## config.mk

```make
export PLATFORM = asap7
export DESIGN_NAME = seq_multiplier
export DESIGN_NICKNAME = d
export VERILOG_FILES = /design/src/rtl/seq_multiplier_pkg.sv /design/src/rtl/seq_multiplier.sv
export SDC_FILE = /design/constraint.sdc
export NUM_CORES = 1
export LEC_CHECK = 0
export ABC_AREA = 1
export ABC_CLOCK_PERIOD_IN_PS = 735
export BUFFER_PORTS_ARGS = -buffer_cell BUFx4_ASAP7_75t_R
export CORE_MARGIN = 1
export CORE_UTILIZATION = 60
export CORNER = WC
export CTS_CLUSTER_DIAMETER = 5
export CTS_CLUSTER_SIZE = 28
export DETAILED_ROUTE_END_ITERATION = 8
export MAX_ROUTING_LAYER = M5
export PLACE_DENSITY = 0.82
export SLEW_MARGIN = 20
export SYNTH_ARGS = -nofsm -noshare
export SYNTH_HDL_FRONTEND = slang
export SYNTH_SLANG_ARGS = --single-unit
```

## constraint.sdc

```tcl
# times in ps, capacitances in fF
create_clock -name clk -period 735 [get_ports clk]
set_input_delay 110.25 -clock clk [delete_from_list [all_inputs] [get_ports clk]]
set_output_delay 110.25 -clock clk [all_outputs]
set_load 1 [all_outputs]
```

## src/rtl/seq_multiplier_pkg.sv

```systemverilog
// Shared types and defaults for the iterative shift-add multiplier.
package seq_multiplier_pkg;

  localparam int DEFAULT_WIDTH = 8;

  typedef enum logic [1:0] {
    MUL_IDLE = 2'd0,
    MUL_RUN  = 2'd1,
    MUL_DONE = 2'd2
  } mul_state_e;

endpackage

```

## src/rtl/seq_multiplier.sv

```systemverilog
// Iterative shift-add multiplier: n-bit signed/unsigned operands, full 2n-bit product
// as hi/lo, one adder stepped over n cycles behind a start/busy/done handshake.
module seq_multiplier
  import seq_multiplier_pkg::*;
#(
  parameter int n = DEFAULT_WIDTH
) (
  input  logic         clk,
  input  logic         rst_n,
  input  logic         start,
  input  logic [n-1:0] a,
  input  logic [n-1:0] b,
  input  logic         sign,
  output logic         busy,
  output logic         done,
  output logic [n-1:0] hi,
  output logic [n-1:0] lo
);

  localparam int CW = $clog2(n + 1);

  mul_state_e      state, state_nxt;
  logic [2*n:0]    acc;
  logic [n-1:0]    mcand;
  logic            neg;
  logic [CW-1:0]   count;

  logic            accept, last_step;
  logic            as_op, bs_op;
  logic [n-1:0]    a_mag, b_mag;
  logic [n:0]      sum;
  logic [2*n:0]    step_acc;
  logic [2*n-1:0]  prod_fix;

  // Two's-complement negate used both for operand magnitudes and for the final sign fixup.
  function automatic logic [2*n-1:0] cond_neg(input logic en, input logic [2*n-1:0] v);
    return en ? (~v + {{(2*n-1){1'b0}}, 1'b1}) : v;
  endfunction

  assign accept    = start && ((state == MUL_IDLE) || (state == MUL_DONE));
  assign last_step = (state == MUL_RUN) && (count == CW'(1));

  assign as_op = sign & a[n-1];
  assign bs_op = sign & b[n-1];
  assign a_mag = n'(cond_neg(as_op, {{n{1'b0}}, a}));
  assign b_mag = n'(cond_neg(bs_op, {{n{1'b0}}, b}));

  assign sum      = acc[2*n:n] + {1'b0, mcand};
  assign step_acc = acc[0] ? ({sum, acc[n-1:0]} >> 1) : (acc >> 1);
  assign prod_fix = cond_neg(neg, step_acc[2*n-1:0]);

  always_ff @(posedge clk or negedge rst_n) begin
    if (!rst_n) state <= MUL_IDLE;
    else        state <= state_nxt;
  end

  always_comb begin
    state_nxt = state;
    case (state)
      MUL_IDLE: if (start) state_nxt = MUL_RUN;
      MUL_RUN:  if (count == CW'(1)) state_nxt = MUL_DONE;
      MUL_DONE: state_nxt = start ? MUL_RUN : MUL_IDLE;
      default:  state_nxt = MUL_IDLE;
    endcase
  end

  always_comb begin
    busy = (state == MUL_RUN);
    done = (state == MUL_DONE);
  end

  // Accept captures magnitudes; each RUN cycle is one conditional add plus shift.
  always_ff @(posedge clk or negedge rst_n) begin
    if (!rst_n) begin
      acc   <= '0;
      mcand <= '0;
      neg   <= 1'b0;
      count <= '0;
      hi    <= '0;
      lo    <= '0;
    end else if (accept) begin
      acc   <= {1'b0, {n{1'b0}}, b_mag};
      mcand <= a_mag;
      neg   <= as_op ^ bs_op;
      count <= CW'(n);
    end else if (state == MUL_RUN) begin
      acc   <= step_acc;
      count <= count - CW'(1);
      if (last_step) {hi, lo} <= prod_fix;
    end
  end

endmodule

```

==> impl_results.html, run 1 <==
<table>
<tr><th>Metric</th><th>Value</th></tr>
<tr><th colspan="2">Critical path</th></tr>
<tr><td>Required @ worst endpoint</td><td>slightly below 800 ps</td></tr>
<tr><td>Endpoint type of the worst setup path</td><td>flip-flop</td></tr>
<tr><td>Critical Path Start Type</td><td>flip-flop</td></tr>
<tr><td>Crit Path Max Fanout</td><td>6</td></tr>
<tr><td>Data arrival time of the critical path</td><td>~690 ps</td></tr>
<tr><td>Critical path class</td><td>reg -&gt; reg</td></tr>
<tr><th colspan="2">Layout</th></tr>
<tr><td>Number of nets at the end of the flow</td><td>around 500</td></tr>
<tr><td>Share of post-route cells with drive strength above 1</td><td>23.2%</td></tr>
<tr><td>Number of inserted diodes</td><td>0</td></tr>
<tr><td>Fill cell total of the finished layout</td><td>about 480</td></tr>
<tr><td>Area growth from synthesis to layout</td><td>11.6%</td></tr>
<tr><th colspan="2">Power and ir drop</th></tr>
<tr><td>Sw Share</td><td>44.3%</td></tr>
<tr><td>Static leakage</td><td>between 500 and 600 nW</td></tr>
<tr><td>Power density over cell area</td><td>about 7400 nW/um^2</td></tr>
<tr><td>Net switching component of the power</td><td>about 0.19 mW</td></tr>
<tr><td>Fraction of power consumed by combinational cells</td><td>roughly 63%</td></tr>
<tr><td>Power, Total</td><td>roughly 0.44 mW</td></tr>
<tr><td>Clock share of power</td><td>approximately 7%</td></tr>
<tr><td>Sequential cell fraction of total power</td><td>between 30% and 40%</td></tr>
<tr><td>IR drop worst, VDD</td><td>between 2 and 2.5 mV</td></tr>
<tr><td>P_int</td><td>about 0.24 mW</td></tr>
<tr><th colspan="2">Placed design</th></tr>
<tr><td>Total half-perimeter wirelength after legalization and detailed placement</td><td>slightly above 700 um</td></tr>
<tr><td>Weighted congestion reported at the end of routability-driven placement</td><td>0.589</td></tr>
<tr><td>Count of port buffers added during placement</td><td>37</td></tr>
<tr><th colspan="2">CTS</th></tr>
<tr><td>Quantity of gates resized following cts</td><td>0</td></tr>
<tr><td>Maximum buffer depth of the clock tree</td><td>2</td></tr>
<tr><td>Worst-Skew Late Latency</td><td>just under 90 ps</td></tr>
<tr><td>Hold buffer count at CTS</td><td>0</td></tr>
<tr><td>Reg clk slew, reported paths</td><td>73 ps</td></tr>
<tr><td>H-tree levels</td><td>2</td></tr>
<tr><td>Num CTS Buffers</td><td>5</td></tr>
<tr><td>Number of clock sinks</td><td>47</td></tr>
<tr><td>TritonCTS clock tree</td><td>done</td></tr>
<tr><td>Number of buffers added for setup after CTS</td><td>0</td></tr>
<tr><td>Clock tree root driver cell</td><td>BUFx2_ASAP7_75t_R</td></tr>
<tr><th colspan="2">STA</th></tr>
<tr><td>Hold Fails Final Rpt</td><td>0</td></tr>
<tr><td>Post-Route Hold Slack</td><td>about 40 ps</td></tr>
<tr><td>Worst-Margin Slew</td><td>roughly 180 ps</td></tr>
<tr><td>Relative slew margins</td><td>42.8%</td></tr>
<tr><td>RSZ-0062 raised after global routing</td><td>no</td></tr>
<tr><td>Final Max Slew Viols</td><td>0</td></tr>
<tr><td>Layout Skew</td><td>10.7 ps</td></tr>
<tr><td>Final clock period utilization by the worst path</td><td>approximately 87%</td></tr>
<tr><td>Final setup vio count</td><td>0</td></tr>
<tr><td>Achievable frequency</td><td>1570 MHz</td></tr>
<tr><td>Setup total negative slack</td><td>0 ps</td></tr>
<tr><td>Shortest clock period the worst path allows after layout</td><td>roughly 640 ps</td></tr>
<tr><th colspan="2">Global routing</th></tr>
<tr><td>Overall Global Routing Usage</td><td>between 10% and 20%</td></tr>
<tr><td>Gr ovfl total</td><td>0</td></tr>
<tr><td>Vias in the first global route</td><td>between 3000 and 4000</td></tr>
<tr><td>Global-route wire length before repair</td><td>1520 um</td></tr>
<tr><td>Largest net degree at the start of global routing</td><td>48</td></tr>
<tr><th colspan="2">Synth</th></tr>
<tr><td>Netlist cell types</td><td>37</td></tr>
<tr><td>Main flop type after synthesis</td><td>DFFASRHQNx1_ASAP7_75t_R</td></tr>
<tr><td>Share of synthesized flip-flops with an asynchronous set or reset</td><td>100%</td></tr>
<tr><td>Post-synthesis instance area</td><td>roughly 53 um^2</td></tr>
<tr><td>Cells after synthesis</td><td>roughly 400</td></tr>
<tr><td>Count of yosys warnings during synthesis</td><td>1</td></tr>
<tr><td>Register area share after synthesis</td><td>33.5%</td></tr>
<tr><td>Mean post-synth cell area</td><td>roughly 0.13 um^2</td></tr>
<tr><td>#FFs+latches synth</td><td>47</td></tr>
<tr><th colspan="2">Routing</th></tr>
<tr><td>Number of design-rule violations left by the first detailed-router iteration</td><td>72</td></tr>
<tr><td>Routed len/inst</td><td>between 1.5 and 2 um</td></tr>
<tr><td>DRC errors left</td><td>0</td></tr>
<tr><td>Pre-Repair DR Iteration Count</td><td>4</td></tr>
<tr><td>Post-DRT Antenna Nets</td><td>0</td></tr>
<tr><td>Vias after detailed routing</td><td>~3500</td></tr>
<tr><td>Final routed wirelength across all metal layers</td><td>roughly 870 um</td></tr>
<tr><td>Number of vias per cell after detailed routing</td><td>~6.4</td></tr>
<tr><th colspan="2">Min path</th></tr>
<tr><td>Class of the most critical hold timing path</td><td>in -&gt; async</td></tr>
<tr><th colspan="2">Floorplan</th></tr>
<tr><td>Initial cell density of the core</td><td>between 60% and 70%</td></tr>
<tr><td>Die outline area</td><td>around 130 um^2</td></tr>
<tr><td>Die Wd</td><td>11.4 um</td></tr>
<tr><td>Vertical die dimension</td><td>roughly 11 um</td></tr>
<tr><td>Core ar.</td><td>about 86 um^2</td></tr>
<tr><td>Row count</td><td>34</td></tr>
<tr><td># IOs</td><td>38</td></tr>
<tr><th colspan="2">Run status</th></tr>
<tr><td>Result of the run</td><td>completed</td></tr>
<tr><th colspan="2">Job</th></tr>
<tr><td>Max-cap violations</td><td>0</td></tr>
</table>
worst max-delay path, cell delays in order (launching register included):
cell and delay (ps):
DFFASRHQNx1_ASAP7_75t_R 141, INVx1_ASAP7_75t_R 40, FAx1_ASAP7_75t_R 109, OAI21x1_ASAP7_75t_R 29, INVx1_ASAP7_75t_R 32, NAND3x1_ASAP7_75t_R 37
NOR2x1_ASAP7_75t_R 33, NAND3x1_ASAP7_75t_R 39, OAI21x1_ASAP7_75t_R 34, AND2x2_ASAP7_75t_R 48, AOI21x1_ASAP7_75t_R 20, NOR2x1_ASAP7_75t_R 24
OAI21x1_ASAP7_75t_R 18
final cells by class:
type | instances | area, um^2 | area share, %
clock buffer | 6 | 0.539 | 0.908
clock inverter | 2 | 0.190 | 0.319
inverter | 65 | 2.90 | 4.89
multi-input combinational | 271 | 29.9 | 50.4
sequential | 47 | 17.8 | 30.0
tap | 68 | 1.98 | 3.34
tie | 47 | 2.06 | 3.46
timing repair buffer | 40 | 3.99 | 6.73
cell usage after synthesis (all sizes together), types with 2 or more instances:
library cell | count | share of area (%)
NOR3 | 2 | 0.60
OR3 | 3 | 0.49
AO32 | 15 | 3.3
DFFASRHQN | 47 | 33
XOR2 | 28 | 8.5
AOI22 | 2 | 0.55
XNOR2 | 10 | 3.0
AOI211 | 2 | 0.66
OA21 | 7 | 1.3
OR4 | 2 | 0.38
NAND2 | 29 | 5.0
AO21 | 39 | 6.4
AOI21 | 12 | 2.6
OAI21 | 28 | 6.1
INV | 65 | 5.5
OAI22 | 2 | 0.55
AND3 | 11 | 1.8
NAND3 | 4 | 1.2
AND2 | 10 | 1.6
AO22 | 2 | 0.49
BUF | 27 | 4.8
NOR2 | 58 | 9.8
power groups by stage:
stage / registers (mW) / clock network, mW / logic (mW)
global route: 0.134 / 0.0324 / 0.290
global placement: 0.132 / 0 / 0.272
finish: 0.131 / 0.0305 / 0.276
floorplan: 0.117 / 0 / 0.267
detailed placement: 0.134 / 0 / 0.276
CTS: 0.132 / 0.0306 / 0.277
kinds of logic (layout without fill, tap and decap cells):
kind of cell,after synthesis,count (layout),synth area share (%)
compound gates,112,112,23.2
xor+xnor,38,38,11.5
fa+ha+maj,1,1,0.384
buf+inv,92,113,10.2
flops,47,47,33.5
other cells,1,47,0.0822
simple gates,120,120,21.1
state kept, by name, summed over array words and instances (netlist names):
signal	cells
acc	16
hi	8
lo	8
mcand	8
count	4
state	2
neg	1
layout by cell type, fill, tap and decap left out, types with 12 or more instances in the layout:
| cell | Yosys | routed |
|---|---|---|
| XOR2x2_ASAP7_75t_R | 27 | 27 |
| AO21x1_ASAP7_75t_R | 38 | 38 |
| NOR2x1_ASAP7_75t_R | 56 | 56 |
| NAND2x1_ASAP7_75t_R | 27 | 27 |
| TIEHIx1_ASAP7_75t_R | 1 | 47 |
| INVx1_ASAP7_75t_R | 63 | 63 |
| OAI21x1_ASAP7_75t_R | 28 | 28 |
| DFFASRHQNx1_ASAP7_75t_R | 47 | 47 |
| AOI21x1_ASAP7_75t_R | 12 | 12 |
| BUFx4_ASAP7_75t_R | 0 | 37 |
| AO32x1_ASAP7_75t_R | 15 | 15 |
path summary, 6_finish.rpt:
check	slack, ps	startpoint	endpoint	depth (start not counted)
max	98	mcand[1]	hi[6]	12
min	40	rst_n	lo[3]	1
max reg2reg	98	mcand[1]	hi[6]	12
min reg2reg	81	lo[5]	lo[5]	1
max in group asynchronous	641	rst_n	mcand[7]	1
min in group clk	55	a[0]	mcand[0]	2
layer usage:
layer | up-vias | GRT usage, % | routed length, um
M1 | 1403 | - | -
M2 | 1901 | 20.8 | 343
M3 | 189 | 17.5 | 435
M4 | 17 | 1.89 | 78
M5 | 0 | 1.43 | 11
M6 | 0 | - | 0
M7 | - | - | 0
metrics by stage:
step                cells  util (%)  cell area, um^2  setup slack [ps]
floorplan             457         -             55.2               168
global placement      538      68.4             58.7               122
detailed placement    538      68.4             58.7               109
CTS                   546      69.2             59.4              98.2
global route          546      69.2             59.4              67.2
finish                546      69.2             59.4              97.8
Note: power is estimated with default switching activity, not from simulation.
==> run 2: changes to the inputs <==
- ABC_CLOCK_PERIOD_IN_PS: 735 -> 600
- clock period: 735 -> 600 ps (I/O delays scaled with it)
==> run 2 against run 1 <==
Effect of this change:
- global-route usage grew 0.23 points
- critical endpoint unchanged
- count of clock-buffer cells in the layout unchanged
- first-iteration DRC count is 40% higher
- fmax grew 11%
- sequential power up 17%
- via count rose by 0.57%
==> impl_results.html, run 2 (synthesis gave the netlist of run 1 again) <==
<table>
<tr><th>Metric</th><th>Value</th></tr>
<tr><th colspan="2">Min path</th></tr>
<tr><td>Class of the most critical hold timing path</td><td>in -&gt; async</td></tr>
<tr><th colspan="2">Routing</th></tr>
<tr><td>Number of design-rule violations left by the first detailed-router iteration</td><td>between 100 and 150</td></tr>
<tr><td>DRC errors left</td><td>0</td></tr>
<tr><td>Final routed wirelength across all metal layers</td><td>between 800 and 900 um</td></tr>
<tr><td>Vias after detailed routing</td><td>around 3500</td></tr>
<tr><td>Routed M2 length</td><td>roughly 350 um</td></tr>
<tr><td>Top layer in use</td><td>M5</td></tr>
<tr><td>Routed len/inst</td><td>~1.6 um</td></tr>
<tr><td>Pre-Repair DR Iteration Count</td><td>4</td></tr>
<tr><td>Number of vias per cell after detailed routing</td><td>between 6 and 7</td></tr>
<tr><td>M4 layer wire length in the routed design</td><td>between 70 and 80 um</td></tr>
<tr><td>Post-DRT Antenna Nets</td><td>0</td></tr>
<tr><td>M3 Wirelength</td><td>between 400 and 500 um</td></tr>
<tr><th colspan="2">Run status</th></tr>
<tr><td>Result of the run</td><td>completed</td></tr>
<tr><th colspan="2">Global routing</th></tr>
<tr><td>Global-route wire length before repair</td><td>about 1600 um</td></tr>
<tr><td>Vias in the first global route</td><td>between 3000 and 4000</td></tr>
<tr><td>Overall Global Routing Usage</td><td>a little under an eighth</td></tr>
<tr><td>Gr ovfl total</td><td>0</td></tr>
<tr><td>Largest net degree at the start of global routing</td><td>48</td></tr>
<tr><th colspan="2">Critical path</th></tr>
<tr><td>Crit path cell chain</td><td>NOR2x2, FAx1, OAI21x1, INVx1, NAND3x1, NOR2x1, NAND3x1, OAI21x1, AND2x2, AOI21x1, NOR2x1, OAI21x1</td></tr>
<tr><td>Critical Path Start Type</td><td>flip-flop</td></tr>
<tr><td>Crit Path Max Fanout</td><td>3</td></tr>
<tr><td>Worst path bufs/invs</td><td>1</td></tr>
<tr><td>Endpoint type of the worst setup path</td><td>flip-flop</td></tr>
<tr><td>Data arrival time of the critical path</td><td>about 630 ps</td></tr>
<tr><td>Cell type group with the largest total delay on the critical path</td><td>simple AND/OR/NAND/NOR gates</td></tr>
<tr><td>Critical path class</td><td>reg -&gt; reg</td></tr>
<tr><td>Critical Path Slowest Stage Cell</td><td>DFFASRHQNx1_ASAP7_75t_R</td></tr>
<tr><td>Most frequent cell on the critical path</td><td>OAI21x1_ASAP7_75t_R</td></tr>
<tr><td>Highest cell delay on the worst timing path</td><td>between 100 and 150 ps</td></tr>
<tr><td>Required @ worst endpoint</td><td>about 650 ps</td></tr>
<tr><th colspan="2">Layout</th></tr>
<tr><td>Fill cell total of the finished layout</td><td>~470</td></tr>
<tr><td>Area of combinational cells with multiple inputs</td><td>approximately 30 um^2</td></tr>
<tr><td>Number of inserted diodes</td><td>0</td></tr>
<tr><td>Share of post-route cells with drive strength above 1</td><td>24.5%</td></tr>
<tr><td>Max FFs per register</td><td>16</td></tr>
<tr><td>Register name with the most flops</td><td>acc</td></tr>
<tr><td>Commonest non-fill, non-tap cell in the layout</td><td>INVx1_ASAP7_75t_R</td></tr>
<tr><td>Area growth from synthesis to layout</td><td>12.7%</td></tr>
<tr><td>Final instance count without filler cells</td><td>~550</td></tr>
<tr><td>Highest-count cells in the layout ignoring fill and taps</td><td>INVx1_ASAP7_75t_R, NOR2x1_ASAP7_75t_R, DFFASRHQNx1_ASAP7_75t_R, TIEHIx1_ASAP7_75t_R, AO21x1_ASAP7_75t_R</td></tr>
<tr><td>Combined flip-flop and latch cell area</td><td>~18 um^2</td></tr>
<tr><td>Number of nets at the end of the flow</td><td>roughly 510</td></tr>
<tr><th colspan="2">Placed design</th></tr>
<tr><td>Weighted congestion reported at the end of routability-driven placement</td><td>0.575</td></tr>
<tr><td>Total half-perimeter wirelength after legalization and detailed placement</td><td>729 um</td></tr>
<tr><td>Count of port buffers added during placement</td><td>37</td></tr>
<tr><td>Placed cell count</td><td>between 500 and 600</td></tr>
<tr><th colspan="2">CTS</th></tr>
<tr><td>Clock tree root driver cell</td><td>BUFx2_ASAP7_75t_R</td></tr>
<tr><td>Num CTS Buffers</td><td>5</td></tr>
<tr><td>Quantity of gates resized following cts</td><td>0</td></tr>
<tr><td>Reg clk slew, reported paths</td><td>68 ps</td></tr>
<tr><td>Worst-Skew Late Latency</td><td>86 ps</td></tr>
<tr><td>Maximum buffer depth of the clock tree</td><td>2</td></tr>
<tr><td>TritonCTS clock tree</td><td>done</td></tr>
<tr><td>H-tree levels</td><td>2</td></tr>
<tr><td>Number of clock sinks</td><td>47</td></tr>
<tr><th colspan="2">STA</th></tr>
<tr><td>Shortest clock period the worst path allows after layout</td><td>573 ps</td></tr>
<tr><td>Final Max Slew Viols</td><td>0</td></tr>
<tr><td>Achievable frequency</td><td>roughly 1700 MHz</td></tr>
<tr><td>Final clock period utilization by the worst path</td><td>between 90% and 100%</td></tr>
<tr><td>Layout Skew</td><td>approximately 12 ps</td></tr>
<tr><td>Worst-Margin Slew</td><td>around 180 ps</td></tr>
<tr><td>Setup total negative slack</td><td>0 ps</td></tr>
<tr><td>Final setup vio count</td><td>0</td></tr>
<tr><td>Hold Fails Final Rpt</td><td>0</td></tr>
<tr><td>Relative slew margins</td><td>44.6%</td></tr>
<tr><th colspan="2">Power and ir drop</th></tr>
<tr><td>Power, Total</td><td>roughly 0.54 mW</td></tr>
<tr><td>IR drop worst, VDD</td><td>approximately 3.0 mV</td></tr>
<tr><td>Power density over cell area</td><td>between 9000 and 10000 nW/um^2</td></tr>
<tr><td>Static leakage</td><td>557 nW</td></tr>
<tr><th colspan="2">Floorplan</th></tr>
<tr><td>Initial cell density of the core</td><td>around 62%</td></tr>
<tr><td>Row count</td><td>34</td></tr>
<tr><td>Core ar.</td><td>approximately 86 um^2</td></tr>
<tr><td>Die Wd</td><td>approximately 11 um</td></tr>
<tr><td>Vertical die dimension</td><td>approximately 11 um</td></tr>
<tr><td>Die outline area</td><td>between 100 and 150 um^2</td></tr>
<tr><td># IOs</td><td>38</td></tr>
<tr><th colspan="2">Job</th></tr>
<tr><td>Max-cap violations</td><td>0</td></tr>
</table>
## run 2: changes by cell type in the layout (fill, tap and decap cells not counted), sizes merged
cell	delta
BUF	+9
INV	-1
## run 2: worst paths after layout
kind	start	slack [ps]	depth (start not counted)	endpoint
max	mcand[0]	27	12	hi[6]
min	rst_n	23	1	lo[3]
max reg2reg	mcand[0]	27	12	hi[6]
min reg2reg	lo[5]	82	1	lo[5]
max in group asynchronous	rst_n	522	1	mcand[1]
min in group clk	a[0]	42	2	mcand[0]
## run 2: metrics by stage
step           hold slack (ps)  setup WS [ps]  area, um^2  utilization (%)
4_1_cts                   26.9           8.36        59.8             69.8
6_report                  23.5           27.3        60.0             69.9
5_1_grt                   24.4         -0.227        60.0             69.9
3_5_place_dp              86.5           27.1        59.2             69.0
3_3_place_gp              83.1           38.0        59.2             69.0
2_1_floorplan             61.8           33.4        55.2                -
## run 2: worst register-to-register path, stage by stage (launching register included)
cell,delay [ps]
DFFASRHQNx1_ASAP7_75t_R,111
NOR2x2_ASAP7_75t_R,32
FAx1_ASAP7_75t_R,93
OAI21x1_ASAP7_75t_R,30
INVx1_ASAP7_75t_R,29
NAND3x1_ASAP7_75t_R,36
NOR2x1_ASAP7_75t_R,33
NAND3x1_ASAP7_75t_R,38
OAI21x1_ASAP7_75t_R,34
AND2x2_ASAP7_75t_R,46
AOI21x1_ASAP7_75t_R,20
NOR2x1_ASAP7_75t_R,22
OAI21x1_ASAP7_75t_R,19
## run 2: where the power goes
part	leakage [nW]	internal, mW	switching (mW)
sequential	106	0.116	0.0374
combinational	441	0.174	0.180
clock	10.7	0.0132	0.0230
total	557	0.303	0.240
## run 2: per-layer routing
layer	vias up	track usage, %
M6	0	-
M5	0	1.71
M1	1419	-
M2	1920	21.4
M7	-	-
M3	174	17.8
M4	17	1.56
## run 2: repair_timing
item	in CTS	in global routing
hold buffers	0	0
endpoints found under the hold margin	0	0
setup buffers	0	2
setup endpoints to repair	0	3
## run 2: final cells by class
type | instances | area share [%]
tie cells | 47 | 3.43
clock inverters | 1 | 0.170
inverters | 65 | 4.84
multi-input cells | 271 | 49.9
clock buffers | 6 | 0.948
flip-flops and latches | 47 | 29.7
well taps | 68 | 3.31
repair buffers | 49 | 7.75
==> run 3: changes to the inputs <==
- CORE_ASPECT_RATIO: default -> 0.8
- PLACE_DENSITY: 0.82 -> 0.89
==> run 3 against run 2 <==
Effect of this change:
- clock skew is 1.1 ps higher
- final area shrank 0.17%
- count of clock-buffer cells in the layout grew 1
- combinational power hardly changed
- register-to-register slack lost 2 ps
- power is 0.23% higher
- largest cell class unchanged
==> impl_results.html, run 3 (synthesis gave the netlist of run 1 again) <==
<table>
<tr><th>Metric</th><th>Value</th></tr>
<tr><th colspan="2">Power and ir drop</th></tr>
<tr><td>Sw Share</td><td>44.1%</td></tr>
<tr><td>P_int</td><td>0.304 mW</td></tr>
<tr><td>IR drop worst, VDD</td><td>between 3 and 4 mV</td></tr>
<tr><td>Net switching component of the power</td><td>between 0.2 and 0.25 mW</td></tr>
<tr><td>Fraction of power consumed by combinational cells</td><td>between 60 and 70%</td></tr>
<tr><td>Clock share of power</td><td>under 10%</td></tr>
<tr><td>Sequential cell fraction of total power</td><td>28.2%</td></tr>
<tr><td>Power, Total</td><td>between 0.5 and 0.6 mW</td></tr>
<tr><td>Static leakage</td><td>between 500 and 600 nW</td></tr>
<tr><td>Power density over cell area</td><td>around 9100 nW/um^2</td></tr>
<tr><th colspan="2">Layout</th></tr>
<tr><td>Number of inserted diodes</td><td>0</td></tr>
<tr><td>Max FFs per register</td><td>16</td></tr>
<tr><td>Share of post-route cells with drive strength above 1</td><td>24.8%</td></tr>
<tr><td>Register name with the most flops</td><td>acc</td></tr>
<tr><td>Final std cell area, no fill</td><td>around 60 um^2</td></tr>
<tr><td>Combined flip-flop and latch cell area</td><td>17.8 um^2</td></tr>
<tr><td>Area of combinational cells with multiple inputs</td><td>29.9 um^2</td></tr>
<tr><td>Area growth from synthesis to layout</td><td>12.6%</td></tr>
<tr><td>Fill cell total of the finished layout</td><td>~450</td></tr>
<tr><td>Core Util, Final</td><td>roughly 71%</td></tr>
<tr><td>Highest-count cells in the layout ignoring fill and taps</td><td>INVx1_ASAP7_75t_R, NOR2x1_ASAP7_75t_R, DFFASRHQNx1_ASAP7_75t_R, TIEHIx1_ASAP7_75t_R, AO21x1_ASAP7_75t_R</td></tr>
<tr><td>Number of nets at the end of the flow</td><td>approximately 510</td></tr>
<tr><td>Commonest non-fill, non-tap cell in the layout</td><td>INVx1_ASAP7_75t_R</td></tr>
<tr><td>Final instance count without filler cells</td><td>548</td></tr>
<tr><th colspan="2">Critical path</th></tr>
<tr><td>Cell count of the worst reg-to-reg path</td><td>12</td></tr>
<tr><td>Endpoint type of the worst setup path</td><td>flip-flop</td></tr>
<tr><td>Worst-case register-to-register setup slack</td><td>26 ps</td></tr>
<tr><td>Launch instance of the worst register-to-register path</td><td>acc[8]</td></tr>
<tr><td>FF-to-FF End</td><td>hi[6]</td></tr>
<tr><td>Required @ worst endpoint</td><td>around 660 ps</td></tr>
<tr><td>Crit Path Max Fanout</td><td>3</td></tr>
<tr><td>Critical Path Start Type</td><td>flip-flop</td></tr>
<tr><td>Critical path class</td><td>reg -&gt; reg</td></tr>
<tr><td>Data arrival time of the critical path</td><td>roughly 630 ps</td></tr>
<tr><th colspan="2">CTS</th></tr>
<tr><td>Maximum buffer depth of the clock tree</td><td>2</td></tr>
<tr><td>Number of clock sinks</td><td>47</td></tr>
<tr><td>TritonCTS clock tree</td><td>done</td></tr>
<tr><td>Hold buffer count at CTS</td><td>0</td></tr>
<tr><td>Worst-Skew Late Latency</td><td>around 87 ps</td></tr>
<tr><td>Clock tree root driver cell</td><td>BUFx2_ASAP7_75t_R</td></tr>
<tr><td>Reg clk slew, reported paths</td><td>approximately 66 ps</td></tr>
<tr><td>Num CTS Buffers</td><td>5</td></tr>
<tr><td>H-tree levels</td><td>2</td></tr>
<tr><th colspan="2">Floorplan</th></tr>
<tr><td>Core ar.</td><td>around 85 um^2</td></tr>
<tr><td>Row count</td><td>30</td></tr>
<tr><td>Vertical die dimension</td><td>10.4 um</td></tr>
<tr><td># IOs</td><td>38</td></tr>
<tr><td>Initial cell density of the core</td><td>62.7%</td></tr>
<tr><td>Die Wd</td><td>around 13 um</td></tr>
<tr><td>Die outline area</td><td>131 um^2</td></tr>
<tr><th colspan="2">Global routing</th></tr>
<tr><td>Global-route wire length before repair</td><td>around 1500 um</td></tr>
<tr><td>Overall Global Routing Usage</td><td>11.6%</td></tr>
<tr><td>Gr ovfl total</td><td>0</td></tr>
<tr><td>Largest net degree at the start of global routing</td><td>48</td></tr>
<tr><td>Vias in the first global route</td><td>roughly 3300</td></tr>
<tr><th colspan="2">STA</th></tr>
<tr><td>Final setup vio count</td><td>0</td></tr>
<tr><td>Worst-Margin Slew</td><td>176 ps</td></tr>
<tr><td>Achievable frequency</td><td>between 1500 and 2000 MHz</td></tr>
<tr><td>Fin worst setup slack</td><td>~26 ps</td></tr>
<tr><td>Final clock period utilization by the worst path</td><td>a little over nine tenths</td></tr>
<tr><td>Layout Skew</td><td>roughly 13 ps</td></tr>
<tr><td>Shortest clock period the worst path allows after layout</td><td>574 ps</td></tr>
<tr><td>Final Max Slew Viols</td><td>0</td></tr>
<tr><td>Relative slew margins</td><td>~45%</td></tr>
<tr><td>Hold Fails Final Rpt</td><td>0</td></tr>
<tr><th colspan="2">Routing</th></tr>
<tr><td>Post-DRT Antenna Nets</td><td>0</td></tr>
<tr><td>M4 layer wire length in the routed design</td><td>around 110 um</td></tr>
<tr><td>Number of vias per cell after detailed routing</td><td>roughly 6.6</td></tr>
<tr><td>DRC errors left</td><td>0</td></tr>
<tr><td>Routed M2 length</td><td>around 340 um</td></tr>
<tr><td>Number of design-rule violations left by the first detailed-router iteration</td><td>127</td></tr>
<tr><td>Final routed wirelength across all metal layers</td><td>approximately 910 um</td></tr>
<tr><td>Routed len/inst</td><td>about 1.7 um</td></tr>
<tr><td>Vias after detailed routing</td><td>~3600</td></tr>
<tr><td>M3 Wirelength</td><td>approximately 450 um</td></tr>
<tr><td>Pre-Repair DR Iteration Count</td><td>4</td></tr>
<tr><th colspan="2">Placed design</th></tr>
<tr><td>Total half-perimeter wirelength after legalization and detailed placement</td><td>between 700 and 800 um</td></tr>
<tr><td>Placed cell count</td><td>~540</td></tr>
<tr><td>Area of placed instances</td><td>58.9 um^2</td></tr>
<tr><td>Count of port buffers added during placement</td><td>37</td></tr>
<tr><td>Weighted congestion reported at the end of routability-driven placement</td><td>roughly 0.61</td></tr>
<tr><td>Minimum setup slack after placement</td><td>~15 ps</td></tr>
<tr><th colspan="2">Run status</th></tr>
<tr><td>Result of the run</td><td>completed</td></tr>
<tr><th colspan="2">Min path</th></tr>
<tr><td>Class of the most critical hold timing path</td><td>in -&gt; async</td></tr>
<tr><th colspan="2">Job</th></tr>
<tr><td>Max-cap violations</td><td>0</td></tr>
</table>
run 3: cell types whose count changed in the layout (fill, tap and decap cells not counted), sizes merged:
cell	previous run	this run
BUF	55	57
run 3: layout make-up:
cell class                 count  share of cell area, %
tap                           60                   2.92
multi-input combinational    271                   49.9
tie                           47                   3.43
clock buffer                   7                   1.07
clock inverter                 1                  0.146
sequential                    47                   29.8
inverter                      65                   4.85
timing repair buffer          50                   7.89
run 3: worst max path at each step:
| stage | start | end | slack, ps | depth (start not counted) |
|---|---|---|---|---|
| 2_1_floorplan | mcand[0] | hi[6] | 33 | 12 |
| 4_1_cts | mcand[0] | hi[6] | 4 | 12 |
| 3_3_place_gp | mcand[0] | hi[6] | 37 | 12 |
| 5_1_grt | acc[8] | hi[6] | -2 | 12 |
| 3_5_place_dp | mcand[0] | hi[6] | 15 | 12 |
| 6_report | acc[8] | hi[6] | 26 | 12 |
run 3: per-stage QoR:
step | setup TNS (ps) | hold slack (ps)
6_report | 0 | 19.9
5_1_grt | -1.75 | 18.5
4_1_cts | 0 | 25.2
3_5_place_dp | 0 | 84.0
3_3_place_gp | 0 | 82.9
2_1_floorplan | 0 | 61.8
run 3: per-layer routing:
| metal | vias to the layer above | global-route usage, % | part of all wire, % |
|---|---|---|---|
| M5 | 0 | 1.71 | 1.2 |
| M2 | 1959 | 23.0 | 38 |
| M7 | - | - | 0 |
| M6 | 0 | - | 0 |
| M4 | 13 | 2.54 | 12 |
| M3 | 235 | 16.7 | 49 |
| M1 | 1423 | - | - |
run 3: power groups by stage:
stage	registers, mW	logic, mW	clock network, mW
finish	0.153	0.354	0.0373
global route	0.156	0.371	0.0399
CTS	0.153	0.352	0.0380
detailed placement	0.156	0.351	0
global placement	0.154	0.345	0
floorplan	0.143	0.327	0
run 3: what timing repair did:
item | in CTS | in global routing
endpoints found under the setup margin | 0 | 3
gates resized for setup | 0 | 0
setup buffers | 0 | 3
run 3: critical path, cell delays in order, from the launching register on:
cell and delay, ps:
DFFASRHQNx1_ASAP7_75t_R 121, NOR2x2_ASAP7_75t_R 30, FAx1_ASAP7_75t_R 84, OAI21x1_ASAP7_75t_R 31
INVx1_ASAP7_75t_R 29, NAND3x1_ASAP7_75t_R 36, NOR2x1_ASAP7_75t_R 33, NAND3x1_ASAP7_75t_R 41
OAI21x1_ASAP7_75t_R 32, AND2x2_ASAP7_75t_R 46, AOI21x1_ASAP7_75t_R 21, NOR2x1_ASAP7_75t_R 22
OAI21x1_ASAP7_75t_R 18
